## config.mk

```make
export PLATFORM = ihp-sg13g2
export DESIGN_NAME = ondra_tape_in
export DESIGN_NICKNAME = d
export VERILOG_FILES = /design/src/rtl/ondra_tape_in.sv
export SDC_FILE = /design/constraint.sdc
export NUM_CORES = 1
export LEC_CHECK = 0
export ABC_AREA = 1
export BUFFER_PORTS_ARGS = -buffer_cell sg13g2_buf_2
export CAP_MARGIN = 40
export CORE_ASPECT_RATIO = 0.6
export CORE_MARGIN = 35
export CORE_UTILIZATION = 45
export CTS_CLUSTER_SIZE = 8
export DETAILED_ROUTE_END_ITERATION = 10
export SYNTH_ARGS = -nofsm -noshare
export SYNTH_HDL_FRONTEND = slang
export SYNTH_SLANG_ARGS = --single-unit
```

## constraint.sdc

```tcl
create_clock -name clk_sys -period 3.3 [get_ports clk_sys]
set_input_delay 0.825 -clock clk_sys [delete_from_list [all_inputs] [get_ports clk_sys]]
set_output_delay 0.825 -clock clk_sys [all_outputs]
set_load 0.02 [all_outputs]
```

## src/rtl/ondra_tape_in.sv

```systemverilog
// ondra_tape_in
//
// Cassette (MGF) line-in conditioner feeding the Ondra core's MGF_IN bit.
// Tracks the DC midpoint of raw ADC samples, slices the signal with a
// hysteresis comparator, and rejects glitches with a consecutive-sample
// stability filter before driving a clean registered tape level.
// It also measures half-period length and reports tape activity.
//
// Ports:
//   clk_sys       system clock
//   reset_n       asynchronous active-low reset
//   adc_data      unsigned ADC sample, qualified by adc_valid
//   adc_valid     one-cycle sample strobe
//   invert        polarity swap applied to the comparator result
//   mgf_in        conditioned tape level
//   edge_stb      one-cycle pulse when mgf_in toggles
//   period        samples between the last two toggles (saturating)
//   period_valid  one-cycle pulse when period updates
//   activity      tape signal present
//   mid           current DC midpoint estimate
//
// Pipeline: stage 1 (cycle carrying adc_valid) registers the sample and the
// pre-update midpoint, and advances the DC tracker. Stage 2 (next cycle)
// runs comparator, filter, half-period counter and activity FSM.

module ondra_tape_in #(
    parameter int ADC_W        = 12,
    parameter int HYST         = 64,
    parameter int FILT         = 4,
    parameter int AVG_SHIFT    = 8,
    parameter int IDLE_TIMEOUT = 4096
) (
    input  logic             clk_sys,
    input  logic             reset_n,
    input  logic [ADC_W-1:0] adc_data,
    input  logic             adc_valid,
    input  logic             invert,
    output logic             mgf_in,
    output logic             edge_stb,
    output logic [15:0]      period,
    output logic             period_valid,
    output logic             activity,
    output logic [ADC_W-1:0] mid
);

    localparam int ACC_W = ADC_W + AVG_SHIFT;
    localparam int CMP_W = ADC_W + 2;

    // midscale << AVG_SHIFT == 2^(ADC_W-1+AVG_SHIFT)
    localparam logic [ACC_W-1:0] ACC_RST  = ACC_W'(1) << (ACC_W - 1);
    localparam logic [ADC_W-1:0] MID_RST  = ADC_W'(1) << (ADC_W - 1);
    localparam logic [CMP_W-1:0] HYST_C   = CMP_W'(HYST);
    localparam logic [3:0]       FILT_C   = 4'(FILT);
    localparam logic [15:0]      IDLE_C   = 16'(IDLE_TIMEOUT);

    typedef enum logic {
        QUIET  = 1'b0,
        ACTIVE = 1'b1
    } state_t;

    // Stage 1 state
    logic [ACC_W-1:0] acc;
    logic [ADC_W-1:0] samp_q;
    logic [ADC_W-1:0] mid_q;
    logic             s2_valid;

    // Stage 2 state
    logic             cmp_raw;
    logic [3:0]       stab_cnt;
    logic [15:0]      hp_cnt;
    state_t           state;

    // Combinational helpers
    logic [ACC_W-1:0] acc_next;
    logic [CMP_W-1:0] samp_x;
    logic [CMP_W-1:0] mid_x;
    logic             cmp_next;
    logic             cmp_eff;
    logic [3:0]       stab_inc;
    logic             toggle;
    logic [15:0]      hp_inc;

    assign mid      = acc[ACC_W-1:AVG_SHIFT];
    assign activity = (state == ACTIVE);

    // The result always fits in ACC_W bits, so modular arithmetic is exact.
    assign acc_next = acc + ACC_W'(adc_data) - ACC_W'(mid);

    always_comb begin
        samp_x   = CMP_W'(samp_q);
        mid_x    = CMP_W'(mid_q);
        cmp_next = cmp_raw;
        if (samp_x >= mid_x + HYST_C) begin
            cmp_next = 1'b1;
        end else if (samp_x + HYST_C <= mid_x) begin
            cmp_next = 1'b0;
        end
        // The held comparator value is kept pre-inversion, so an invert
        // change must still pass through the filter before mgf_in moves.
        cmp_eff  = cmp_next ^ invert;
        stab_inc = stab_cnt + 4'd1;
        toggle   = (cmp_eff != mgf_in) && (stab_inc == FILT_C);
        hp_inc   = (hp_cnt == '1) ? hp_cnt : hp_cnt + 16'd1;
    end

    // Stage 1: sample capture and DC tracker
    always_ff @(posedge clk_sys or negedge reset_n) begin
        if (!reset_n) begin
            acc      <= ACC_RST;
            samp_q   <= '0;
            mid_q    <= MID_RST;
            s2_valid <= 1'b0;
        end else begin
            s2_valid <= adc_valid;
            if (adc_valid) begin
                samp_q <= adc_data;
                mid_q  <= mid;
                acc    <= acc_next;
            end
        end
    end

    // Stage 2: comparator, filter, half-period counter and activity FSM
    always_ff @(posedge clk_sys or negedge reset_n) begin
        if (!reset_n) begin
            cmp_raw      <= 1'b0;
            stab_cnt     <= '0;
            hp_cnt       <= '0;
            mgf_in       <= 1'b0;
            edge_stb     <= 1'b0;
            period       <= '0;
            period_valid <= 1'b0;
            state        <= QUIET;
        end else begin
            edge_stb     <= 1'b0;
            period_valid <= 1'b0;
            if (s2_valid) begin
                cmp_raw <= cmp_next;

                if (cmp_eff != mgf_in) begin
                    stab_cnt <= toggle ? 4'd0 : stab_inc;
                end else begin
                    stab_cnt <= '0;
                end

                if (toggle) begin
                    mgf_in   <= ~mgf_in;
                    edge_stb <= 1'b1;
                    hp_cnt   <= 16'd1;
                    // A toggle on the timeout sample keeps the FSM active.
                    if (state == ACTIVE) begin
                        period       <= hp_cnt;
                        period_valid <= 1'b1;
                    end
                    state <= ACTIVE;
                end else begin
                    hp_cnt <= hp_inc;
                    if (state == ACTIVE && hp_inc == IDLE_C) begin
                        state <= QUIET;
                    end
                end
            end
        end
    end

endmodule

```

---- Word-level counts from Yosys, hierarchy flattened ----
Cells that the tools add are included.
operators by class
  bitwise operators ....................... 2
  mux-type cells .......................... 13
  magnitude comparators ................... 2
  reductions and logical operators ........ 6
  $add $sub $neg .......................... 6
  equality and inequality tests ........... 4
operator list
  cell                     count
  $mux W16                 2
  $add A12 B7 Y13 const B  2
  $add A20 B12 Y20         1
  $sub A20 B12 Y20         1
  $add A16 B1 Y16 const B  1
  $eq A16 B13 Y1 const B   1
  $eq A16 B16 Y1 const B   1
  $ge A12 B13 Y1           1
  $le A13 B12 Y1           1
  $mux W1                  9
  $mux W4                  2
  $add A4 B1 Y4 const B    1
  $eq A4 B3 Y1 const B     1
  $reduce_and A2 Y1        2
  $reduce_and A3 Y1        1
  $logic_and A1 B1 Y1      2
  $reduce_bool A2 Y1       1
  $ne A1 B1 Y1             1
  $not A1 Y1               1
  $xor A1 B1 Y1            1
storage, ports and cells
  register bits after elaboration ......... 86
  bits of input ports ..................... 16
  word-level logic and storage cells ...... 45
  output and inout port bits .............. 32

---- Longest topological paths before layout ----
Gate-level depths: netlist of run 1.
  depth in word-level cells ............... 9
  depth in mapped cells ................... 25
  mapped depth without buffers ............ 24

---- Least setup slack after synthesis of run 1 ----
OpenSTA, ideal clock, no wires.
  path type ............................... input to register
  start ................................... input adc_data[2]
  end ..................................... register acc[18]
  library setup time ...................... 0.120 ns
  stages on the path ...................... 21
  arrival time ............................ 2.319 ns
  buffers on the path ..................... 0
  path slack .............................. 0.861 ns
  required time ........................... 3.180 ns
  cells stage by stage .................... xnor2_1 xnor2_1 xor2_1 o21ai_1 nand2_1 nand2_2 nand2_2 nand2_2 nand3_1 nand2_2 nand3_1 nand2_2 nand2_2 nand2_2 nand3_1 nand2_2 nand3b_1 nand2_1 nand2b_1 nand3_1 nand2_1
between the ends
  longest elaborated chain between the ends .. 2
RTL lines
  what                  line  text
  start, declared       35    input logic [ADC_W-1:0] adc_data,
  $add A20 B12 Y20      87    assign acc_next = acc + ACC_W'(adc_data) - ACC_W'(mid);
  $sub A20 B12 Y20      87
  end signal, assigned  118   acc <= acc_next;
  end, declared         62    logic [ACC_W-1:0] acc;
Every way passes these cells.
A chain may end at the register's enable or synchronous reset.

---- Worst setup path after layout of run 1 ----
  start ................................... input adc_data[1]
  end ..................................... register acc[16]
The elaborated chain is that of the path after synthesis.

==> key figures, run 1 <==
Logic synthesis
  • Mapped Avg Cell Area: 14.1 um2
  • Seq/Total Area, Yosys: 43.8%
  • Synth area leaders: dfrbpq_1 44%, nand2_1 7.2%, xnor2_1 6.6%, o21ai_1 5.9%, nand2_2 5.7%
  • Area leader, netlist: dfrbpq_1
  • Cells after synthesis: 683
  • Netlist Area Pre-Place: 0.00961 mm2
  • Yosys cell types: 30
  • Synthesis Warnings: 1
  • Synthesis-stage register bit count: 86
  • Yosys top cell area share: 43.8%
  • Syn_nets: 699
  • Top_reg_cell synth: dfrbpq_1

Flow run
  • Max-cap violations: 0

STA
  • Final min period: 2660 ps
  • Max Fclk: 376 MHz
  • Final Hold Fails: 0
  • RSZ-0062 raised after global routing: false
  • Least-Margin Pin Slew: 281 ps
  • Slew Viols, Final: 0
  • Clk_skew: 6.56 ps
  • Final Cycle Share: 80.6%
  • Max-fanout violation count: 1
  • Final setup TNS: 0 ps
  • Final setup violation count: 0
  • Slew HR: 88.8%

Clocking
  • H-tree levels: 4
  • CTS Buf Count: 17
  • Setup bufs post-CTS: 0
  • CTS sink count: 86
  • Later-pin clock latency in the skew report: 300 ps
  • CTS tree: built
  • Root Driver: buf_8
  • Post-CTS sizing: 0
  • Hold_buf cts: 0
  • Deepest clock path buffer count: 2
  • Worst-path clk slew: 30 ps

Detailed routing
  • Via/cell ratio: 5.79
  • Routed Metal4 length: 323 um
  • Total number of vias: 4410
  • Drc violations: 0
  • Metal3 routed WL: 8310 um
  • Wl on Metal2: 8880 um
  • 1st-iter DRT viols: 140
  • Post-Route WL: 17500 um
  • DR pass1 iterations: 4
  • WL/cell: 23.0 um
  • Post-route ant nets: 0

Hold path
  • Hold Path Sink: period[4]
  • Hold path cells: 2
  • Hold_sp: period[4]
  • Hold Crit Class: reg2reg

Global route
  • First-pass GRT wire length: 28300 um
  • GR Overflow Total: 0
  • Initial antenna violation count: 0
  • Number of global-route vias before repair: 4582
  • Largest net degree at the start of global routing: 17
  • Total track usage: 5.03%

Final layout
  • Post-route cell area: 0.0108 mm2
  • Nets: 770
  • Multi-input combinational cell area: 0.00459 mm2
  • Area grow syn2layout: 12.3%
  • Seq. cell area: 0.00421 mm2
  • # fillers: 1208
  • N_diodes: 0
  • Final cell count without fillers: 762
  • Share of post-route cells with drive strength above 1: 16.9%

Worst setup path
  • Kind of critical path: in2reg
  • Crit-path most repeated cell: nand2_2
  • Crit Path Max Fanout: 4
  • Worst-path cell chain: buf_2, xnor2_1, nand2_1, o21ai_1, xor2_1, o21ai_1, nand2_1, nand2_2, nand2_2, nand2_2, nand3_1, nand2_2, nand3_1, nand2_2, nand2_2, nand2_2, nand3_1, nand3b_1, nand2_1, nand2b_1, nand3_1, o21ai_1
  • R2R Path Start: acc[9]
  • WP buf/inv: 1
  • R2r setup slk: 770 ps
  • Crit-path leading delay family: simple AND/OR/NAND/NOR gates
  • Max incr delay on CP: 210 ps
  • CP arrival: 2830 ps
  • Worst flop-to-flop path endpoint: acc[16]
  • Critical-path top delay cell: nand3b_1
  • R2R depth: 22
  • CP Capture Type: flip-flop
  • CP startpoint kind: primary input
  • Critical Path RT: 3470 ps

Power and ir drop
  • VDD IR-drop max: 0.00782 V
  • Leakage: 675 nW
  • Pwr dens: 492 mW/mm2

Floorplanning
  • Core Area: 0.0206 mm2
  • Core Rows: 29
  • Initial Utilization: 46.6%
  • Die area: 0.0474 mm2
  • Die X-Extent: 259 um
  • Die height: 183 um
  • IO Count: 48
  • Number of well taps: 0

Placement
  • Routability cong.: 0.486
  • PortBufs: 47
  • DP HPWL: 14200 um
  • DP Area: 0.00998 mm2
  • Placed insts: 735

Outcome
  • Failing checks: fanout limit
  • Outcome: complete, but fails checks
[synth_stat cells (2+ instances only)]
cell type / instances
mux2_1: 2
dfrbpq_1: 86
buf_8: 4
inv_1: 76
a22oi_1: 6
xnor2_1: 44
inv_2: 2
nand2_2: 50
a21oi_1: 37
o21ai_1: 63
buf_4: 3
a21oi_2: 2
nand3_1: 32
nor2b_1: 13
xor2_1: 15
nor3_2: 4
nand2_1: 96
nand4_1: 7
nor2_2: 6
nand3b_1: 3
a221oi_1: 2
nand2b_1: 20
a21o_1: 2
nor2_1: 68
buf_1: 31
nor3_1: 5
[routing by layer]
metal / share of wire (%) / GRT usage, % / vias to the layer above
Metal1: - / - / 2373
Metal2: 51 / 11.5 / 1962
Metal3: 47 / 8.83 / 75
Metal4: 1.8 / 0.00902 / 0
Metal5: 0 / 0 / -
[layout by cell type (no fill, tap or decap)]
cell type,n
a22oi_1,6
xor2_1,15
nand2b_1,20
nor2_2,6
nor4_1,1
buf_8,1
nand2_2,50
buf_2,47
a221oi_1,2
nand3_1,32
mux2_1,2
nand2_1,96
dfrbpq_1,86
nor2b_1,13
nor2_1,68
nor3_2,4
nor3_1,5
a21o_1,2
nand4_1,7
xnor2_1,44
a21oi_1,37
and3_1,1
buf_1,44
buf_16,16
inv_2,2
inv_4,1
a21oi_2,2
o21ai_1,63
inv_1,86
nand3b_1,3
[worst reg2reg max path, stage by stage (launching register included)]
cell,delay (ps)
dfrbpq_1,270
buf_1,180
xnor2_1,120
nand2_1,90
o21ai_1,90
xor2_1,150
o21ai_1,160
nand2_1,90
nand2_2,50
nand2_2,60
nand2_2,40
nand3_1,190
nand2_2,70
nand3_1,90
nand2_2,60
nand2_2,50
nand2_2,40
nand3_1,150
nand3b_1,210
nand2_1,80
nand2b_1,80
nand3_1,50
o21ai_1,50
[cell families after synthesis]
group / after synthesis / synth area share (%)
xor gates and xnor gates: 59 / 8.91
AOI/OAI and AO/OA: 112 / 11.0
muxes: 2 / 0.378
and+or+nand+nor: 306 / 27.5
buffers and inverters: 118 / 8.44
DFF: 86 / 43.8
[report_power, final]
group	switching, mW	internal (mW)
logic	1.22	0.862
registers	0.233	1.92
clock network	0.335	0.734
total	1.79	3.51
[through the flow]
step	util, %	setup slack, ps	total power [mW]	hold WS (ps)
floorplan	-	861	3.76	272
global placement	48.4	545	4.18	277
detailed placement	48.4	398	4.25	278
CTS	52.3	709	5.33	288
global route	52.3	433	5.65	292
finish	52.3	640	5.30	283
[final cells by class]
class                           instances  area share (%)
Multi-Input combinational cell        479            42.5
Sequential cell                        86            39.1
Clock buffer                           17            6.95
Timing Repair Buffer                   91            6.91
Inverter                               79            4.07
Clock inverter                         10           0.505
[state kept, by name, indices dropped and copies added (netlist names), 4 cells and up]
name	cells
acc	20
hp_cnt	16
period	16
mid_q	12
samp_q	12
stab_cnt	4
[worst max path at each step]
stage                startpoint       to  slack, ps  depth (start not counted)
CTS                 adc_data[1]  acc[16]        710                         22
detailed placement  adc_data[1]  acc[16]        400                         22
finish              adc_data[1]  acc[16]        640                         22
global route        adc_data[1]  acc[16]        430                         22
global placement    adc_data[2]  acc[18]        550                         22
floorplan           adc_data[2]  acc[18]        860                         21
(Power assumes the default switching activity.)
==> run 2, diff against run 1 <==
--- a/config.mk
+++ b/config.mk
@@ -13,6 +13,7 @@
 export CORE_UTILIZATION = 45
 export CTS_CLUSTER_SIZE = 8
 export DETAILED_ROUTE_END_ITERATION = 10
+export PLACE_DENSITY = 0.66
 export SYNTH_ARGS = -nofsm -noshare
 export SYNTH_HDL_FRONTEND = slang
 export SYNTH_SLANG_ARGS = --single-unit
==> constraint.sdc (replaced) <==
create_clock -name clk_sys -period 2.15 [get_ports clk_sys]
set_input_delay 0.5375 -clock clk_sys [delete_from_list [all_inputs] [get_ports clk_sys]]
set_output_delay 0.5375 -clock clk_sys [all_outputs]
set_load 0.02 [all_outputs]
==> run 2 against run 1 <==
Against the previous run:
- largest cell class unchanged
- highest routed layer unchanged
- routed wire length up 9.5%
- setup slack worse by 630 ps
- first-iteration DRC count increased by 59%
- the flow still finishes with violations (fanout limit)
==> key figures, run 2 (same netlist as run 1, synthesis figures left out) <==
Outcome
  • Outcome: complete, but fails checks
  • Failing checks: fanout limit

Detailed routing
  • Drc violations: 0 (unchanged)
  • Post-route ant nets: 0 (unchanged)
  • Wl on Metal2: 10000 um (+13%)
  • Top Layer Used: Metal4
  • Metal3 routed WL: 8730 um (+5.0%)
  • Routed Metal4 length: 412 um (+28%)
  • Post-Route WL: 19200 um (+9.5%)
  • WL/cell: 22.4 um (-2.6%)
  • DR pass1 iterations: 4 (unchanged)
  • Total number of vias: 4804 (+8.9%)
  • Via/cell ratio: 5.61 (-3.0%)
  • 1st-iter DRT viols: 223 (+59%)

STA
  • RSZ-0062 raised after global routing: true
  • Max Fclk: 468 MHz
  • Max-fanout violation count: 1 (unchanged)
  • Setup WS post-layout: 15.0 ps (-625 ps)
  • Final Hold Fails: 0 (unchanged)
  • Final min period: 2140 ps
  • Final setup violation count: 0 (unchanged)
  • Final Cycle Share: 99.3%
  • Least-Margin Pin Slew: 253 ps (-28.2 ps)
  • Slew Viols, Final: 0 (unchanged)
  • Clk_skew: 9.57 ps (+3.02 ps)
  • Slew HR: 89.9% (+1.1 points)

Worst setup path
  • CP startpoint kind: primary input
  • CP Capture Type: flip-flop
  • WP buf/inv: 2 (+1)
  • CP arrival: 2300 ps (-530 ps)
  • Worst-path cell chain: buf_16, xnor2_1, nand2_2, o21ai_1, xor2_1, o21ai_1, nand2_1, nand2_2, nand2_2, nand2_2, nand3_1, buf_4, nand2_2, nand3_1, nand2_2, nand2_2, nand2_2, nand3_1, nand3b_1, nand3_1, nand3_1, o21ai_1
  • Crit-path most repeated cell: nand2_2
  • Max incr delay on CP: 170 ps (-40 ps)
  • Crit Path Max Fanout: 4 (unchanged)
  • Kind of critical path: in2reg
  • Critical Path RT: 2310 ps (-1160 ps)
  • Crit-path leading delay family: simple AND/OR/NAND/NOR gates
  • Critical-path top delay cell: nand3b_1

Final layout
  • Largest Register: acc
  • Largest register FFs: 20 (unchanged)
  • # fillers: 1141 (-5.5%)
  • Nets: 864 (+12%)
  • N_diodes: 0 (unchanged)
  • Post-route cell area: 0.0118 mm2 (+9.4%)
  • Most used cells in the layout excluding fill and tap cells: 121 x buf_1, 82 x inv_1, 80 x nand2_1, 80 x dfrbpq_1
  • Share of post-route cells with drive strength above 1: 20.3% (+3.4 points)
  • Area grow syn2layout: 22.7%
  • Largest registers: acc x20, hp_cnt x16, period x16
  • Commonest non-fill, non-tap cell in the layout: buf_1

Power and ir drop
  • Leakage: 630 nW (-6.6%)
  • Pwr dens: 738 mW/mm2 (+50%)
  • Total power draw: 8.71 mW (+64%)
  • VDD IR-drop max: 0.00837 V (+7.0%)

Floorplanning
  • Initial Utilization: 46.6% (unchanged)
  • Number of well taps: 0 (unchanged)
  • Die area: 0.0474 mm2 (unchanged)
  • Die X-Extent: 259 um (unchanged)
  • Core Rows: 29 (unchanged)
  • Die height: 183 um (unchanged)
  • IO Count: 48 (unchanged)
  • Core Area: 0.0206 mm2 (unchanged)

Placement
  • Place WS: -315 ps (-714 ps)
  • DP Area: 0.0103 mm2 (+3.1%)
  • DP HPWL: 14700 um (+3.7%)
  • Routability cong.: 0.486 (about the same)
  • PortBufs: 47 (unchanged)

Clocking
  • CTS tree: built
  • Root Driver: buf_8
  • Hold_buf cts: 0 (unchanged)
  • CTS Buf Count: 17 (unchanged)
  • Deepest clock path buffer count: 2 (unchanged)
  • Worst-path clk slew: 30 ps (about the same)
  • CTS sink count: 86 (unchanged)
  • Later-pin clock latency in the skew report: 300 ps (about the same)
  • H-tree levels: 4 (unchanged)

Global route
  • Largest net degree at the start of global routing: 17 (unchanged)
  • First-pass GRT wire length: 29700 um (+4.9%)
  • Initial antenna violation count: 0 (unchanged)
  • GR Overflow Total: 0 (unchanged)
  • Total track usage: 5.27% (+0.24 points)
  • Number of global-route vias before repair: 4772 (+4.1%)

Hold path
  • Hold Crit Class: reg2reg

Flow run
  • Max-cap violations: 0 (unchanged)
run 2: cell types whose count changed in the layout (fill, tap and decap cells not counted), moves of 3 or more:
cell	previous run	this run
buf_16	16	19
nand2_1	96	80
inv_1	86	82
buf_8	1	7
dfrbpq_2	0	6
buf_2	47	52
inv_2	2	6
buf_4	0	3
dfrbpq_1	86	80
nand2_2	50	66
buf_1	44	121
run 2: timing repair:
action | 4_1_cts | 5_1_grt
setup endpoints to repair | 2 | 41
pin swaps | 1 | 29
setup buffers | 2 | 52
gates resized for setup | 0 | 56
run 2: final timing paths:
check,depth (start not counted),from,endpoint,slack [ps]
worst max-delay path,22,adc_data[1],acc[16],10
worst min-delay path,2,period[2],period[2],280
worst max register to register,21,acc[9],acc[16],70
worst min register to register,2,period[2],period[2],280
max in group asynchronous,3,reset_n,acc[13],1100
min in group asynchronous,1,reset_n,period[5],480
run 2: stage by stage:
stage,hold WS (ps),std cells,setup TNS (ps),utilization [%]
floorplan,272,683,0,-
global route,298,856,-3380,57.2
finish,282,856,0,57.2
global placement,277,777,-1330,49.9
CTS,287,806,0,53.9
detailed placement,278,777,-2100,49.9
run 2: layer usage:
layer   global-route usage, %  up-vias
Metal5                      0        -
Metal4                      0        0
Metal3                   9.08       95
Metal2                   12.3     2145
Metal1                      -     2564
run 2: tightest hold or removal path: cells and delay by family (launching register included):
| kind | cells | cell delay (ps) |
|---|---|---|
| and+or+nand+nor | 2 | 70 |
| DFF | 1 | 180 |
run 2: area by class of cell:
class	instances	area, um2	area share, %
inverter	79	446	3.78
sequential	86	4220	35.8
clock inverter	10	54.4	0.461
timing repair buffer	185	1670	14.2
multi-input combinational	479	4650	39.4
clock buffer	17	749	6.35
run 2: power breakdown:
group / switching, mW / internal, mW
sequential: 0.315 / 2.96
combinational: 2.11 / 1.68
clock: 0.518 / 1.13
total: 2.94 / 5.76
